==> src/rtl/sdram_wr_burst.sv <==
// SDRAM write-burst engine: requests the bus, opens a row, streams gapless BURST_LEN
// write bursts from a FWFT FIFO, then precharges and hands the bus back.
module sdram_wr_burst #(
  parameter int DQ_W      = 16,
  parameter int ROW_W     = 12,
  parameter int COL_W     = 9,
  parameter int BANK_W    = 2,
  parameter int BURST_LEN = 4,
  parameter int T_RCD     = 2,
  parameter int T_WR      = 2,
  parameter int T_RP      = 2
) (
  input  logic              sclk,
  input  logic              s_rst,
  input  logic              wr_trig,
  input  logic              wr_en,
  input  logic              ref_req,
  input  logic [DQ_W-1:0]   wr_data,
  output logic              wr_data_rd,
  output logic              wr_req,
  output logic              flag_wr_end,
  output logic [3:0]        sdram_cmd,
  output logic [ROW_W-1:0]  sdram_addr,
  output logic [BANK_W-1:0] sdram_bank,
  output logic [DQ_W-1:0]   sdram_dq,
  output logic              sdram_dq_oe,
  output logic [3:0]        dbg_state
);

  localparam logic [3:0] CMD_NOP = 4'b0111;
  localparam logic [3:0] CMD_ACT = 4'b0011;
  localparam logic [3:0] CMD_WR  = 4'b0100;
  localparam logic [3:0] CMD_PRE = 4'b0010;

  localparam int CW = 8;
  localparam logic [CW-1:0] BEAT_LAST = CW'(BURST_LEN - 1);
  localparam logic [CW-1:0] RCD_LAST  = CW'((T_RCD >= 2) ? T_RCD - 2 : 0);
  localparam logic [CW-1:0] WR_LAST   = CW'(T_WR - 1);
  localparam logic [CW-1:0] RP_LAST   = CW'((T_RP >= 2) ? T_RP - 2 : 0);

  typedef enum logic [3:0] {
    S_IDLE  = 4'd0,
    S_REQ   = 4'd1,
    S_ACT   = 4'd2,
    S_RCD   = 4'd3,
    S_WRITE = 4'd4,
    S_RECOV = 4'd5,
    S_PRE   = 4'd6,
    S_RP    = 4'd7,
    S_END   = 4'd8
  } state_t;

  state_t            state_q, state_d;
  logic [CW-1:0]     cnt_q, cnt_d;
  logic [COL_W-1:0]  col_q, col_d;
  logic [ROW_W-1:0]  row_q, row_d;
  logic [BANK_W-1:0] bank_q, bank_d;
  logic [BANK_W-1:0] open_bank_q, open_bank_d;
  logic              ref_pend_q, ref_pend_d;

  logic [3:0]        cmd_q, cmd_d;
  logic [ROW_W-1:0]  addr_q, addr_d;
  logic [BANK_W-1:0] sbank_q, sbank_d;
  logic [DQ_W-1:0]   dq_q, dq_d;
  logic              oe_q, oe_d;
  logic              req_q, req_d;
  logic              flag_q, flag_d;

  logic [COL_W:0]    col_sum;
  logic              col_wrap, last_beat, burst_cont;

  assign col_sum    = {1'b0, col_q} + (COL_W+1)'(BURST_LEN);
  assign col_wrap   = col_sum[COL_W];
  assign last_beat  = (state_q == S_WRITE) && (cnt_q == BEAT_LAST);
  // A refresh seen anywhere since the request ends the session at the next burst boundary.
  assign burst_cont = wr_trig && !ref_req && !ref_pend_q && !col_wrap;

  always_ff @(posedge sclk or posedge s_rst) begin
    if (s_rst) begin
      state_q     <= S_IDLE;
      cnt_q       <= '0;
      col_q       <= '0;
      row_q       <= '0;
      bank_q      <= '0;
      open_bank_q <= '0;
      ref_pend_q  <= 1'b0;
      cmd_q       <= CMD_NOP;
      addr_q      <= '0;
      sbank_q     <= '0;
      dq_q        <= '0;
      oe_q        <= 1'b0;
      req_q       <= 1'b0;
      flag_q      <= 1'b0;
    end else begin
      state_q     <= state_d;
      cnt_q       <= cnt_d;
      col_q       <= col_d;
      row_q       <= row_d;
      bank_q      <= bank_d;
      open_bank_q <= open_bank_d;
      ref_pend_q  <= ref_pend_d;
      cmd_q       <= cmd_d;
      addr_q      <= addr_d;
      sbank_q     <= sbank_d;
      dq_q        <= dq_d;
      oe_q        <= oe_d;
      req_q       <= req_d;
      flag_q      <= flag_d;
    end
  end

  always_comb begin
    state_d     = state_q;
    cnt_d       = cnt_q;
    col_d       = col_q;
    row_d       = row_q;
    bank_d      = bank_q;
    open_bank_d = open_bank_q;
    ref_pend_d  = ref_pend_q;
    case (state_q)
      S_IDLE: begin
        ref_pend_d = 1'b0;
        if (wr_trig) state_d = S_REQ;
      end
      S_REQ: begin
        if (wr_en) begin
          state_d     = S_ACT;
          open_bank_d = bank_q;
        end
      end
      S_ACT: begin
        cnt_d   = '0;
        state_d = (T_RCD == 1) ? S_WRITE : S_RCD;
      end
      S_RCD: begin
        if (cnt_q == RCD_LAST) begin
          cnt_d   = '0;
          state_d = S_WRITE;
        end else begin
          cnt_d = cnt_q + CW'(1);
        end
      end
      S_WRITE: begin
        if (last_beat) begin
          cnt_d = '0;
          col_d = col_sum[COL_W-1:0];
          if (col_wrap) begin
            row_d = row_q + ROW_W'(1);
            if (row_q == '1) bank_d = bank_q + BANK_W'(1);
          end
          state_d = burst_cont ? S_WRITE : S_RECOV;
        end else begin
          cnt_d = cnt_q + CW'(1);
        end
      end
      S_RECOV: begin
        if (cnt_q == WR_LAST) begin
          cnt_d   = '0;
          state_d = S_PRE;
        end else begin
          cnt_d = cnt_q + CW'(1);
        end
      end
      S_PRE: begin
        cnt_d   = '0;
        state_d = (T_RP == 1) ? S_END : S_RP;
      end
      S_RP: begin
        if (cnt_q == RP_LAST) state_d = S_END;
        else                  cnt_d   = cnt_q + CW'(1);
      end
      S_END:   state_d = S_IDLE;
      default: state_d = S_IDLE;
    endcase
    if (ref_req && (state_q inside {S_REQ, S_ACT, S_RCD, S_WRITE})) ref_pend_d = 1'b1;
  end

  // Outputs are decoded from the next state and registered, so they line up with state_q.
  always_comb begin
    cmd_d   = CMD_NOP;
    addr_d  = '0;
    sbank_d = '0;
    dq_d    = '0;
    oe_d    = 1'b0;
    req_d   = 1'b0;
    flag_d  = 1'b0;
    case (state_d)
      S_REQ: req_d = 1'b1;
      S_ACT: begin
        cmd_d   = CMD_ACT;
        addr_d  = row_q;
        sbank_d = bank_q;
      end
      S_WRITE: begin
        oe_d = 1'b1;
        dq_d = wr_data;
        if (cnt_d == '0) begin
          cmd_d   = CMD_WR;
          addr_d  = ROW_W'(col_d);
          sbank_d = open_bank_q;
        end
      end
      S_PRE: begin
        cmd_d   = CMD_PRE;
        sbank_d = open_bank_q;
      end
      S_END:   flag_d = 1'b1;
      default: ;
    endcase
  end

  // FIFO pop is the one decoded strobe: the head word is latched into dq on this edge.
  assign wr_data_rd  = (state_d == S_WRITE);
  assign wr_req      = req_q;
  assign flag_wr_end = flag_q;
  assign sdram_cmd   = cmd_q;
  assign sdram_addr  = addr_q;
  assign sdram_bank  = sbank_q;
  assign sdram_dq    = dq_q;
  assign sdram_dq_oe = oe_q;
  assign dbg_state   = state_q;

endmodule
==> config.mk <==
export PLATFORM = asap7
export DESIGN_NAME = sdram_wr_burst
export DESIGN_NICKNAME = d
export VERILOG_FILES = /design/src/rtl/sdram_wr_burst.sv
export SDC_FILE = /design/constraint.sdc
export NUM_CORES = 1
export LEC_CHECK = 0
export BUFFER_PORTS_ARGS = -buffer_cell BUFx2_ASAP7_75t_R
export CAP_MARGIN = 20
export CORE_AREA = 1 1 19 10.3
export CORNER = BC
export CTS_CLUSTER_SIZE = 25
export DETAILED_ROUTE_END_ITERATION = 6
export DIE_AREA = 0 0 20 11.3
export SKIP_CTS_REPAIR_TIMING = 1
export SYNTH_ARGS = -nofsm -noshare
export SYNTH_HDL_FRONTEND = slang
export SYNTH_SLANG_ARGS = --single-unit
export TNS_END_PERCENT = 1
==> constraint.sdc <==
# times in ps, capacitances in fF
create_clock -name sclk -period 740 [get_ports sclk]
set_clock_uncertainty 20 [all_clocks]
set_input_delay 74 -clock sclk [delete_from_list [all_inputs] [get_ports sclk]]
set_output_delay 74 -clock sclk [all_outputs]
set_load 2 [all_outputs]
==> results of run 1 <==
==> layout make-up <==
cell class                      count  area [um^2]  area share
Clock buffer                       12        1.560     0.02668
Clock inverter                      3       0.2770    0.004738
Inverter                           57        2.552     0.04364
Multi-Input combinational cell    160        17.50      0.2993
Sequential cell                    71        26.91      0.4603
Tap cell                           68        1.983     0.03392
Tie cell                           72        3.149     0.05387
Timing Repair Buffer               62        4.534     0.07756
==> metrics by stage <==
stage               hold WS (ps)    util
finish                     17.80  0.3552
global route               14.24  0.3552
CTS                        16.06  0.3552
detailed placement         19.33  0.3441
global placement           19.52  0.3441
floorplan                  17.31       -
==> final timing paths <==
| kind | cells after the start | slack, ps | endpoint |
|---|---|---|---|
| max | 7 | 311 | wr_data_rd |
| min reg2reg | 1 | 20 | ref_pend_q$_DFFE_PP0P_ |
| max in group asynchronous | 3 | 581 | row_q[4]$_DFFE_PP0P_ |
| min | 2 | 18 | sdram_dq[10]$_DFF_PP0_ |
| min in group asynchronous | 2 | 21 | sdram_addr[1]$_DFF_PP0_ |
| max reg2reg | 7 | 402 | bank_q[1]$_DFFE_PP0P_ |
==> kinds of logic after synthesis <==
group / share of synthesized area
xor+xnor: 0.08047
other cells: 0.001822
flops: 0.5606
simple gates: 0.2117
compound gates: 0.07227
buf+inv: 0.07319
==> critical path: cells and delay by family (launching register included) <==
family                 cells  cell delay, ps
AND/OR/NAND/NOR            4             121
buffers and inverters      2              70
flip-flops                 1              58
AO/OA/AOI/OAI              1              31
==> state kept, by name (all words and copies together), names as in the netlist <==
signal,flops
ref_pend_q,1
sdram_dq_oe,1
col_q,7
sdram_bank,2
sdram_addr,12
row_q,12
open_bank_q,2
dbg_state,3
wr_req,1
sdram_cmd,3
cnt_q,8
sdram_dq,16
flag_wr_end,1
bank_q,2
==> per-layer routing <==
metal | track usage | part of all wire
M5 | 0.01253 | 0.028
M2 | 0.1423 | 0.48
M6 | 0 | 0
M4 | 0.03030 | 0.13
M3 | 0.07075 | 0.36
M7 | 0 | 0
==> layout by cell type, fill, tap and decap left out, types with 2 or more instances in the layout <==
cell,Yosys,layout
AND2x2,32,32
INVx5,0,2
AO22x1,8,8
AND4x1,8,8
OR5x1,9,9
XNOR2x2,10,10
OR2x2,7,7
AO21x1,2,2
OAI21x1,5,5
OR4x1,7,7
NAND2x1,16,16
INVx1,56,55
DFFASRHQNx1,71,71
AND3x1,6,6
XOR2x2,13,13
BUFx4,0,9
OA22x2,2,2
OR3x1,12,12
BUFx12,0,2
NOR2x1,10,10
TIEHIx1,1,71
OA21x2,3,3
BUFx2,5,61
AOI21x1,2,2
==> where the power goes <==
group / total [mW] / leakage [nW] / switching (mW) / internal [mW]
combinational: 0.213 / 17.3 / 0.115 / 0.0985
clock: 0.109 / 1.51 / 0.0529 / 0.0560
sequential: 0.178 / 7.41 / 0.0265 / 0.151
==> impl_metrics.yaml, run 1 <==
place:
  port-buffer-count: 61
  hpwl_um: 703.6
  detailed_place.area_um2: 56.63
  dpl.cell_count: 490
  place_worst_setup_slack_ps: 358.3
  gp_congestion: 0.5781
sta:
  maxSlewHeadroom: 0.5766
  max_freq_mhz: 2333
  finalWorstPathRequiredPeriod_ps: 428.5
  rsz0062_at_grt: "false"
  layout_worst_path_cycle_share: 0.5791
  setup_violations: 0
  tightest_slew_ps: 135.5
  finalHoldViolCount: 0
  slew_violations: 0
  tns_ps: 0
  final.setup.worst_slack_ps: 311.5
critical_path:
  crit_slowest_cell: "DFFASRHQNx1"
  critical_path.reg2reg.startpoint: "flag_wr_end$_DFF_PP0_"
  critical_path.endpoint_type: "output port"
  worstSetupStartpoint: "cnt_q[3]$_DFF_PP0_"
  critical_path.max_stage_delay_ps: 58
  critPathRequiredTime_ps: 646
  critical_path.max_fanout: 18
  worst_ep_arrival_time_ps: 335
  startpoint_type: "register"
  crit_type: "reg2out"
  cell_mode_on_critical_path: "AND4x1"
  crit_path_cells: "AND4x1 > AND4x1 > OA222x2 > NAND3x1 > OR4x1 > INVx1 > BUFx2"
synth:
  yosys_most_used_dff: "DFFASRHQNx1"
  syn_area_per_cell_um2: 0.1595
  netlist_cell_types: 34
  synth_sequential_area_ratio: 0.5606
  synth_seq_cells: 71
  synth-async-reset-ratio: 1.000
  ys.warnings.count: 1
  postSynthCellCount: 301
  synth.most_common_cell: "DFFASRHQNx1"
  netlist_top_cells_area: "DFFASRHQNx1 56%, AND2x2 5.8%, INVx1 5.1%, XOR2x2 4.3%, XNOR2x2 3.3%"
  fraction_of_post_synthesis_cell_area_in_the_top_cell_type_by_area: 0.5606
  post_synth_instance_area_um2: 48.01
  yosys.area.top_type: "DFFASRHQNx1"
  yosys-top-cells-count: "71 x DFFASRHQNx1, 56 x INVx1, 32 x AND2x2"
drt:
  wl_m4_um: 122
  routed_wire_length_per_instance_um: 1.812
  drt-pass1-iter-count: 3
  detailroute.wirelength.m3_um: 328
  drtAntennaViolNets: 0
  route.layer.m2.wl_um: 437
  finalWirelength_um: 915
  vias_per_cell: 5.986
  vias: 3023
  drc_errors: 0
  drt_iter0_drc: 96
clock_network:
  max-clock-path-buffers: 2
  number_of_h_tree_levels: 3
  cts_num_sinks: 71
  tritoncts.num_buffers: 9
  clock_input_transition_at_the_sequential_cells_of_the_worst_setup_and_hold_paths_ps: 18
  tritoncts: "built"
  clk_latency_ps: 47
  root_buffer: "BUFx4"
floorplanning:
  fp.dieArea_um2: 226.0
  floorplan.rows: 34
  floorplan_die_height_um: 11.30
  top_level_ports: 63
  initial_utilization: 0.2917
  placeableCoreArea_um2: 164.6
  die-width_um: 20
layout:
  post_route_cells_drive_above_1_share: 0.3387
  final_net_count: 454
  area.growth.synth_to_final_pct: 21.77
  fin_cells: 505
  fin_area_um2: 58.47
  diodes: 0
  final.fill_count: 776
min_path:
  holdCritStartpoint: "wr_data[10]"
  hp-class: "in2reg"
run:
  timing.max_cap.violations: 0
global_route:
  remaining_global_route_overflow: 0
  global_route_wire_length_before_repair_mm: 1.442
  grt_pass1_vias: 2706
  grt_max_degree: 48
  grt_usage: 0.05136
run_status:
  status: "complete, no violations"
power_and_ir_drop:
  p_per_area_nw_per_um2: 8547
  power_leakage_nw: 26.24
  vdd.ir_drop.worst_uv: 1983
  fin_total_pwr_mw: 0.4997
(Power assumes the default switching activity.)
==> inputs of run 2 (changes only) <==
--- a/config.mk
+++ b/config.mk
@@ -5,13 +5,14 @@
 export SDC_FILE = /design/constraint.sdc
 export NUM_CORES = 1
 export LEC_CHECK = 0
+export ABC_AREA = 1
 export BUFFER_PORTS_ARGS = -buffer_cell BUFx2_ASAP7_75t_R
 export CAP_MARGIN = 20
-export CORE_AREA = 1 1 19 10.3
+export CORE_AREA = 1 1 20.1 10.8
 export CORNER = BC
 export CTS_CLUSTER_SIZE = 25
 export DETAILED_ROUTE_END_ITERATION = 6
-export DIE_AREA = 0 0 20 11.3
+export DIE_AREA = 0 0 21.1 11.8
 export SKIP_CTS_REPAIR_TIMING = 1
 export SYNTH_ARGS = -nofsm -noshare
 export SYNTH_HDL_FRONTEND = slang
==> constraint.sdc (replaced) <==
# times in ps, capacitances in fF
create_clock -name sclk -period 420 [get_ports sclk]
set_clock_uncertainty 20 [all_clocks]
set_input_delay 42 -clock sclk [delete_from_list [all_inputs] [get_ports sclk]]
set_output_delay 42 -clock sclk [all_outputs]
set_load 2 [all_outputs]
==> impl_metrics.yaml, run 2 <==
synth:
  fraction_of_post_synthesis_cell_area_in_the_top_cell_type_by_area: 0.4981
  postSynthCellCount: 368
  syn_area_per_cell_um2: 0.1468
  netlist_top_cells_area: "DFFASRHQNx1 50%, NOR2x1 6.3%, INVx1 6.1%, XOR2x2 5.9%, NAND2x1 4.7%"
  synth_seq_cells: 71
  ys.warnings.count: 1
  synth-async-reset-ratio: 1.000
  yosys_most_used_dff: "DFFASRHQNx1"
  post_synth_instance_area_um2: 54.03
  yosys-top-cells-count: "75 x INVx1, 71 x DFFASRHQNx1, 39 x NOR2x1"
  yosys.area.top_type: "DFFASRHQNx1"
  netlist_cell_types: 35
  synth.most_common_cell: "INVx1"
  synth_sequential_area_ratio: 0.4981
sta:
  max_freq_mhz: 2704
  finalHoldWorstSlack_ps: 1.890
  rsz0062_at_grt: "false"
  finalWorstPathRequiredPeriod_ps: 369.8
  slew_violations: 0
  finalHoldViolCount: 0
  tns_ps: 0
  maxSlewHeadroom: 0.4581
  tightest_slew_ps: 173.4
  setup_violations: 0
  layout_worst_path_cycle_share: 0.8805
drt:
  vias: 3485
  finalWirelength_mm: 1.033
  drt-pass1-iter-count: 3
  routed_wire_length_per_instance_um: 1.682
  drt_iter0_drc: 67
  drc_errors: 0
  vias_per_cell: 5.676
  drtAntennaViolNets: 0
critical_path:
  critical_path.max_fanout: 20
  worst_ep_arrival_time_ps: 308
  cell_mode_on_critical_path: "NAND2x1"
  regToRegSetupSlack_ps: 112
  crit_path_cells: "NAND2x1 > NOR2x1 > AND3x1 > NAND2x1 > NOR2x2 > AND2x4 > NOR3x2 > BUFx2"
  critical_path.endpoint_type: "output port"
  crit_slowest_cell: "DFFASRHQNx1"
  buf_inv_on_cp: 1
  critPathRequiredTime_ps: 358
  critical_path.max_stage_delay_ps: 70
  crit_type: "reg2out"
  path_delay_family: "simple AND/OR/NAND/NOR gates"
  startpoint_type: "register"
power_and_ir_drop:
  fin_total_pwr_mw: 0.9243
  power_leakage_nw: 31.63
  p_per_area_nw_per_um2: 13790
  vdd.ir_drop.worst_uv: 2881
layout:
  fin_area_um2: 67.04
  final.fill_count: 870
  multi_input_area_um2: 22.09
  seq_area_um2: 26.91
  final_net_count: 558
  diodes: 0
  max_ffs_per_register: 16
  area.growth.synth_to_final_pct: 24.07
  post_route_cells_drive_above_1_share: 0.3506
  final_common_cell: "BUFx2"
  mostFrequentLayoutCells: "98 x BUFx2, 74 x INVx1, 71 x DFFASRHQNx1, 71 x TIEHIx1, 39 x NOR2x1"
floorplanning:
  floorplan_die_height_um: 11.80
  fp.dieArea_um2: 249.0
  initial_utilization: 0.2916
  top_level_ports: 63
  placeableCoreArea_um2: 185.3
  floorplan.rows: 36
  die-width_um: 21.10
global_route:
  remaining_global_route_overflow: 0
  global_route_wire_length_before_repair_mm: 1.613
  grt_max_degree: 49
  m4_usage: 0.02429
  global_route.usage.m2: 0.1369
  grt_pass1_vias: 3118
  grt_usage: 0.05197
  global_route.peak_usage_layer: "M2"
  m3_usage: 0.08168
clock_network:
  tritoncts.num_buffers: 9
  cts_num_sinks: 71
  tritoncts: "built"
  root_buffer: "BUFx4"
  max-clock-path-buffers: 2
  clk_latency_ps: 48
  number_of_h_tree_levels: 3
  clock_input_transition_at_the_sequential_cells_of_the_worst_setup_and_hold_paths_ps: 18
place:
  detailed_place.area_um2: 62.68
  hpwl_um: 775.2
  gp_congestion: 0.5517
  port-buffer-count: 61
min_path:
  hp-class: "in2reg"
run_status:
  status: "complete, no violations"
run:
  timing.max_cap.violations: 0
-- run 2: cell count changes in the layout (fill, tap and decap cells not counted), moves of 10 or more --
cell,before,now
BUFx2,61,98
NOR2x1,10,39
INVx1,55,74
OAI21x1,5,19
NAND2x1,16,29
AO21x1,2,14
OR3x1,12,2
-- run 2: worst register-to-register path, stage by stage (launching register included) --
cell,delay [ps]
DFFASRHQNx1,70
NAND2x1,23
NOR2x1,19
AND3x1,20
NAND2x1,14
NOR2x2,17
AND2x4,31
NOR3x2,37
NAND2x2,23
OAI21x1,20
-- run 2: cells by family after synthesis --
kind of cell,synth area share
simple gates,0.2504
xor+xnor,0.06827
flops,0.4981
other cells,0.001619
compound gates,0.09012
buf+inv,0.09147
-- run 2: routing by layer --
metal / routed length (um) / vias up
M6: 0 / 0
M3: 426 / 178
M2: 479 / 1912
M4: 96 / 35
M1: - / 1358
M5: 30 / 2
M7: 0 / -
-- run 2: layout make-up --
type	instances	share of cell area
clock inverter	4	0.005002
clock buffer	12	0.02088
timing repair buffer	98	0.1068
sequential	71	0.4015
tap	72	0.03132
multi-input combinational	202	0.3295
tie	72	0.04698
inverter	83	0.05807
-- run 2: worst paths after layout --
kind,start,endpoint,cells past startpoint
setup / recovery,flag_wr_end$_DFF_PP0_,wr_data_rd,8
hold / removal,wr_en,sdram_cmd[2]$_DFF_PP1_,4
setup reg to reg,flag_wr_end$_DFF_PP0_,sdram_addr[6]$_DFF_PP0_,9
hold reg to reg,ref_pend_q$_DFFE_PP0P_,ref_pend_q$_DFFE_PP0P_,1
max in group asynchronous,s_rst,col_q[7]$_DFF_PP0_,3
min in group asynchronous,s_rst,cnt_q[3]$_DFF_PP0_,2
-- run 2: power by group --
part           internal [mW]  total (mW)  switching (mW)  leakage [nW]
clock                 0.0865       0.182          0.0952          1.35
combinational          0.170       0.441           0.271          22.9
sequential             0.254       0.302          0.0480          7.36
total                  0.510       0.924           0.414          31.6
-- run 2: through the flow --
stage,std cells,util,worst slack [ps]
2_1_floorplan,438,-,146.1
3_3_place_gp,562,0.3383,107.6
3_5_place_dp,562,0.3383,103.7
4_1_cts,578,0.3477,49.44
5_1_grt,614,0.3618,33.42
6_report,614,0.3618,50.18
==> inputs of run 3 (changes only) <==
--- a/config.mk
+++ b/config.mk
@@ -5,14 +5,13 @@
 export SDC_FILE = /design/constraint.sdc
 export NUM_CORES = 1
 export LEC_CHECK = 0
-export ABC_AREA = 1
 export BUFFER_PORTS_ARGS = -buffer_cell BUFx2_ASAP7_75t_R
 export CAP_MARGIN = 20
-export CORE_AREA = 1 1 20.1 10.8
+export CORE_AREA = 1 1 19 10.3
 export CORNER = BC
 export CTS_CLUSTER_SIZE = 25
 export DETAILED_ROUTE_END_ITERATION = 6
-export DIE_AREA = 0 0 21.1 11.8
+export DIE_AREA = 0 0 20 11.3
 export SKIP_CTS_REPAIR_TIMING = 1
 export SYNTH_ARGS = -nofsm -noshare
 export SYNTH_HDL_FRONTEND = slang
==> impl_metrics.yaml, run 3 (synthesis results as in run 1) <==
run_status:
  status: "complete, no violations"
critical_path:
  critical_path.endpoint_type: "output port"
  cell_mode_on_critical_path: "AND4x1"
  startpoint_type: "register"
  critPathRequiredTime_ps: 358
  crit_type: "reg2out"
  crit_path_cells: "AND4x1 > AND4x1 > OA222x2 > NAND3x1 > OR4x1 > INVx1 > BUFx3 > BUFx2"
  critical_path.max_fanout: 18
  crit_slowest_cell: "DFFASRHQNx1"
  worst_ep_arrival_time_ps: 318
  regToRegSetupSlack_ps: 90
  critical_path.max_stage_delay_ps: 59
clock_network:
  max-clock-path-buffers: 2
  cts_num_sinks: 71
  clk_latency_ps: 48
  clock_input_transition_at_the_sequential_cells_of_the_worst_setup_and_hold_paths_ps: 20
  tritoncts: "built"
  number_of_h_tree_levels: 3
  tritoncts.num_buffers: 9
  root_buffer: "BUFx4"
sta:
  finalWorstPathRequiredPeriod_ps: 379.8
  finalHoldViolCount: 0
  rsz0062_at_grt: "false"
  maxSlewHeadroom: 0.4244
  max_freq_mhz: 2633
  tightest_slew_ps: 184.2
  final.setup.worst_slack_ps: 40.23
  tns_ps: 0
  slew_violations: 0
  layout_worst_path_cycle_share: 0.9042
  setup_violations: 0
global_route:
  global_route_wire_length_before_repair_mm: 1.493
  grt_usage: 0.05343
  remaining_global_route_overflow: 0
  grt_max_degree: 55
  grt_pass1_vias: 2817
place:
  hpwl_um: 740.5
  place_worst_setup_slack_ps: 94.62
  dpl.cell_count: 491
  gp_congestion: 0.5745
  port-buffer-count: 61
floorplanning:
  floorplan.rows: 34
  top_level_ports: 63
  initial_utilization: 0.2917
  fp.dieArea_um2: 226.0
  placeableCoreArea_um2: 164.6
  floorplan_die_height_um: 11.30
  die-width_um: 20
power_and_ir_drop:
  vdd.ir_drop.worst_uv: 2877
  power_leakage_nw: 27.47
  p_per_area_nw_per_um2: 14370
min_path:
  hp-class: "in2reg"
drt:
  routed_wire_length_per_instance_um: 1.831
  drtAntennaViolNets: 0
  vias: 3212
  drc_errors: 0
  drt-pass1-iter-count: 3
  vias_per_cell: 5.948
  finalWirelength_um: 989
  drt_iter0_drc: 76
layout:
  diodes: 0
  area.growth.synth_to_final_pct: 26.94
  final.fill_count: 802
  final_common_cell: "BUFx2"
  final_net_count: 488
  mostFrequentLayoutCells: "94 x BUFx2, 71 x DFFASRHQNx1, 71 x TIEHIx1"
  fin_cells: 540
  post_route_cells_drive_above_1_share: 0.3877
  multi_input_area_um2: 17.50
  max_ffs_per_register: 16
  seq_area_um2: 26.91
run:
  timing.max_cap.violations: 0
## run 3: cell types whose count changed in the layout (fill, tap and decap cells not counted), moves of 10 or more
cell | previous run | this run
NAND2x1 | 29 | 16
INVx1 | 74 | 55
OAI21x1 | 19 | 5
OR3x1 | 2 | 12
NOR2x1 | 39 | 10
AO21x1 | 14 | 2
## run 3: per-layer routing
metal	track usage	vias up	wire [um]	part of all wire
M1	-	1218	-	-
M2	0.1429	1768	454	0.46
M3	0.07859	188	383	0.39
M4	0.03013	38	124	0.13
M5	0.01386	0	26	0.026
M6	0	0	0	0
M7	0	-	0	0
## run 3: path summary, 6_finish.rpt
| path | startpoint | to | depth (start not counted) |
|---|---|---|---|
| setup reg to reg | flag_wr_end$_DFF_PP0_ | bank_q[1]$_DFFE_PP0P_ | 7 |
| min in group asynchronous | s_rst | sdram_dq[15]$_DFF_PP0_ | 2 |
| max in group asynchronous | s_rst | flag_wr_end$_DFF_PP0_ | 3 |
| hold reg to reg | ref_pend_q$_DFFE_PP0P_ | ref_pend_q$_DFFE_PP0P_ | 1 |
| hold / removal | wr_trig | wr_req$_DFF_PP0_ | 4 |
| setup / recovery | cnt_q[3]$_DFF_PP0_ | wr_data_rd | 8 |
## run 3: final cells by class
cell class	instances	area share
tap	68	0.03254
tie	72	0.05167
multi-input combinational	160	0.2871
timing repair buffer	96	0.1153
clock buffer	9	0.01507
clock inverter	7	0.01483
inverter	57	0.04187
sequential	71	0.4416
## run 3: where the power goes
group          switching (mW)  internal (mW)
clock network           0.108         0.0644
registers              0.0469          0.266
logic                   0.209          0.181
## run 3: worst max-delay path: cells and delay by family, from the launching register on
kind	cells	cell delay, ps
and+or+nand+nor	4	120
DFF	1	59
buffers and inverters	3	54
AOI/OAI and AO/OA	1	31
## run 3: metrics by stage
step | utilization | area, um^2 | hold WS [ps] | power, mW
4_1_cts | 0.3557 | 58.54 | -17.56 | 0.8741
2_1_floorplan | - | 51.07 | 17.31 | 0.6225
3_5_place_dp | 0.3446 | 56.72 | 20.43 | 0.7037
5_1_grt | 0.3703 | 60.94 | 2.638 | 0.9129
3_3_place_gp | 0.3446 | 56.72 | 18.90 | 0.7021
6_report | 0.3703 | 60.94 | 3.843 | 0.8755
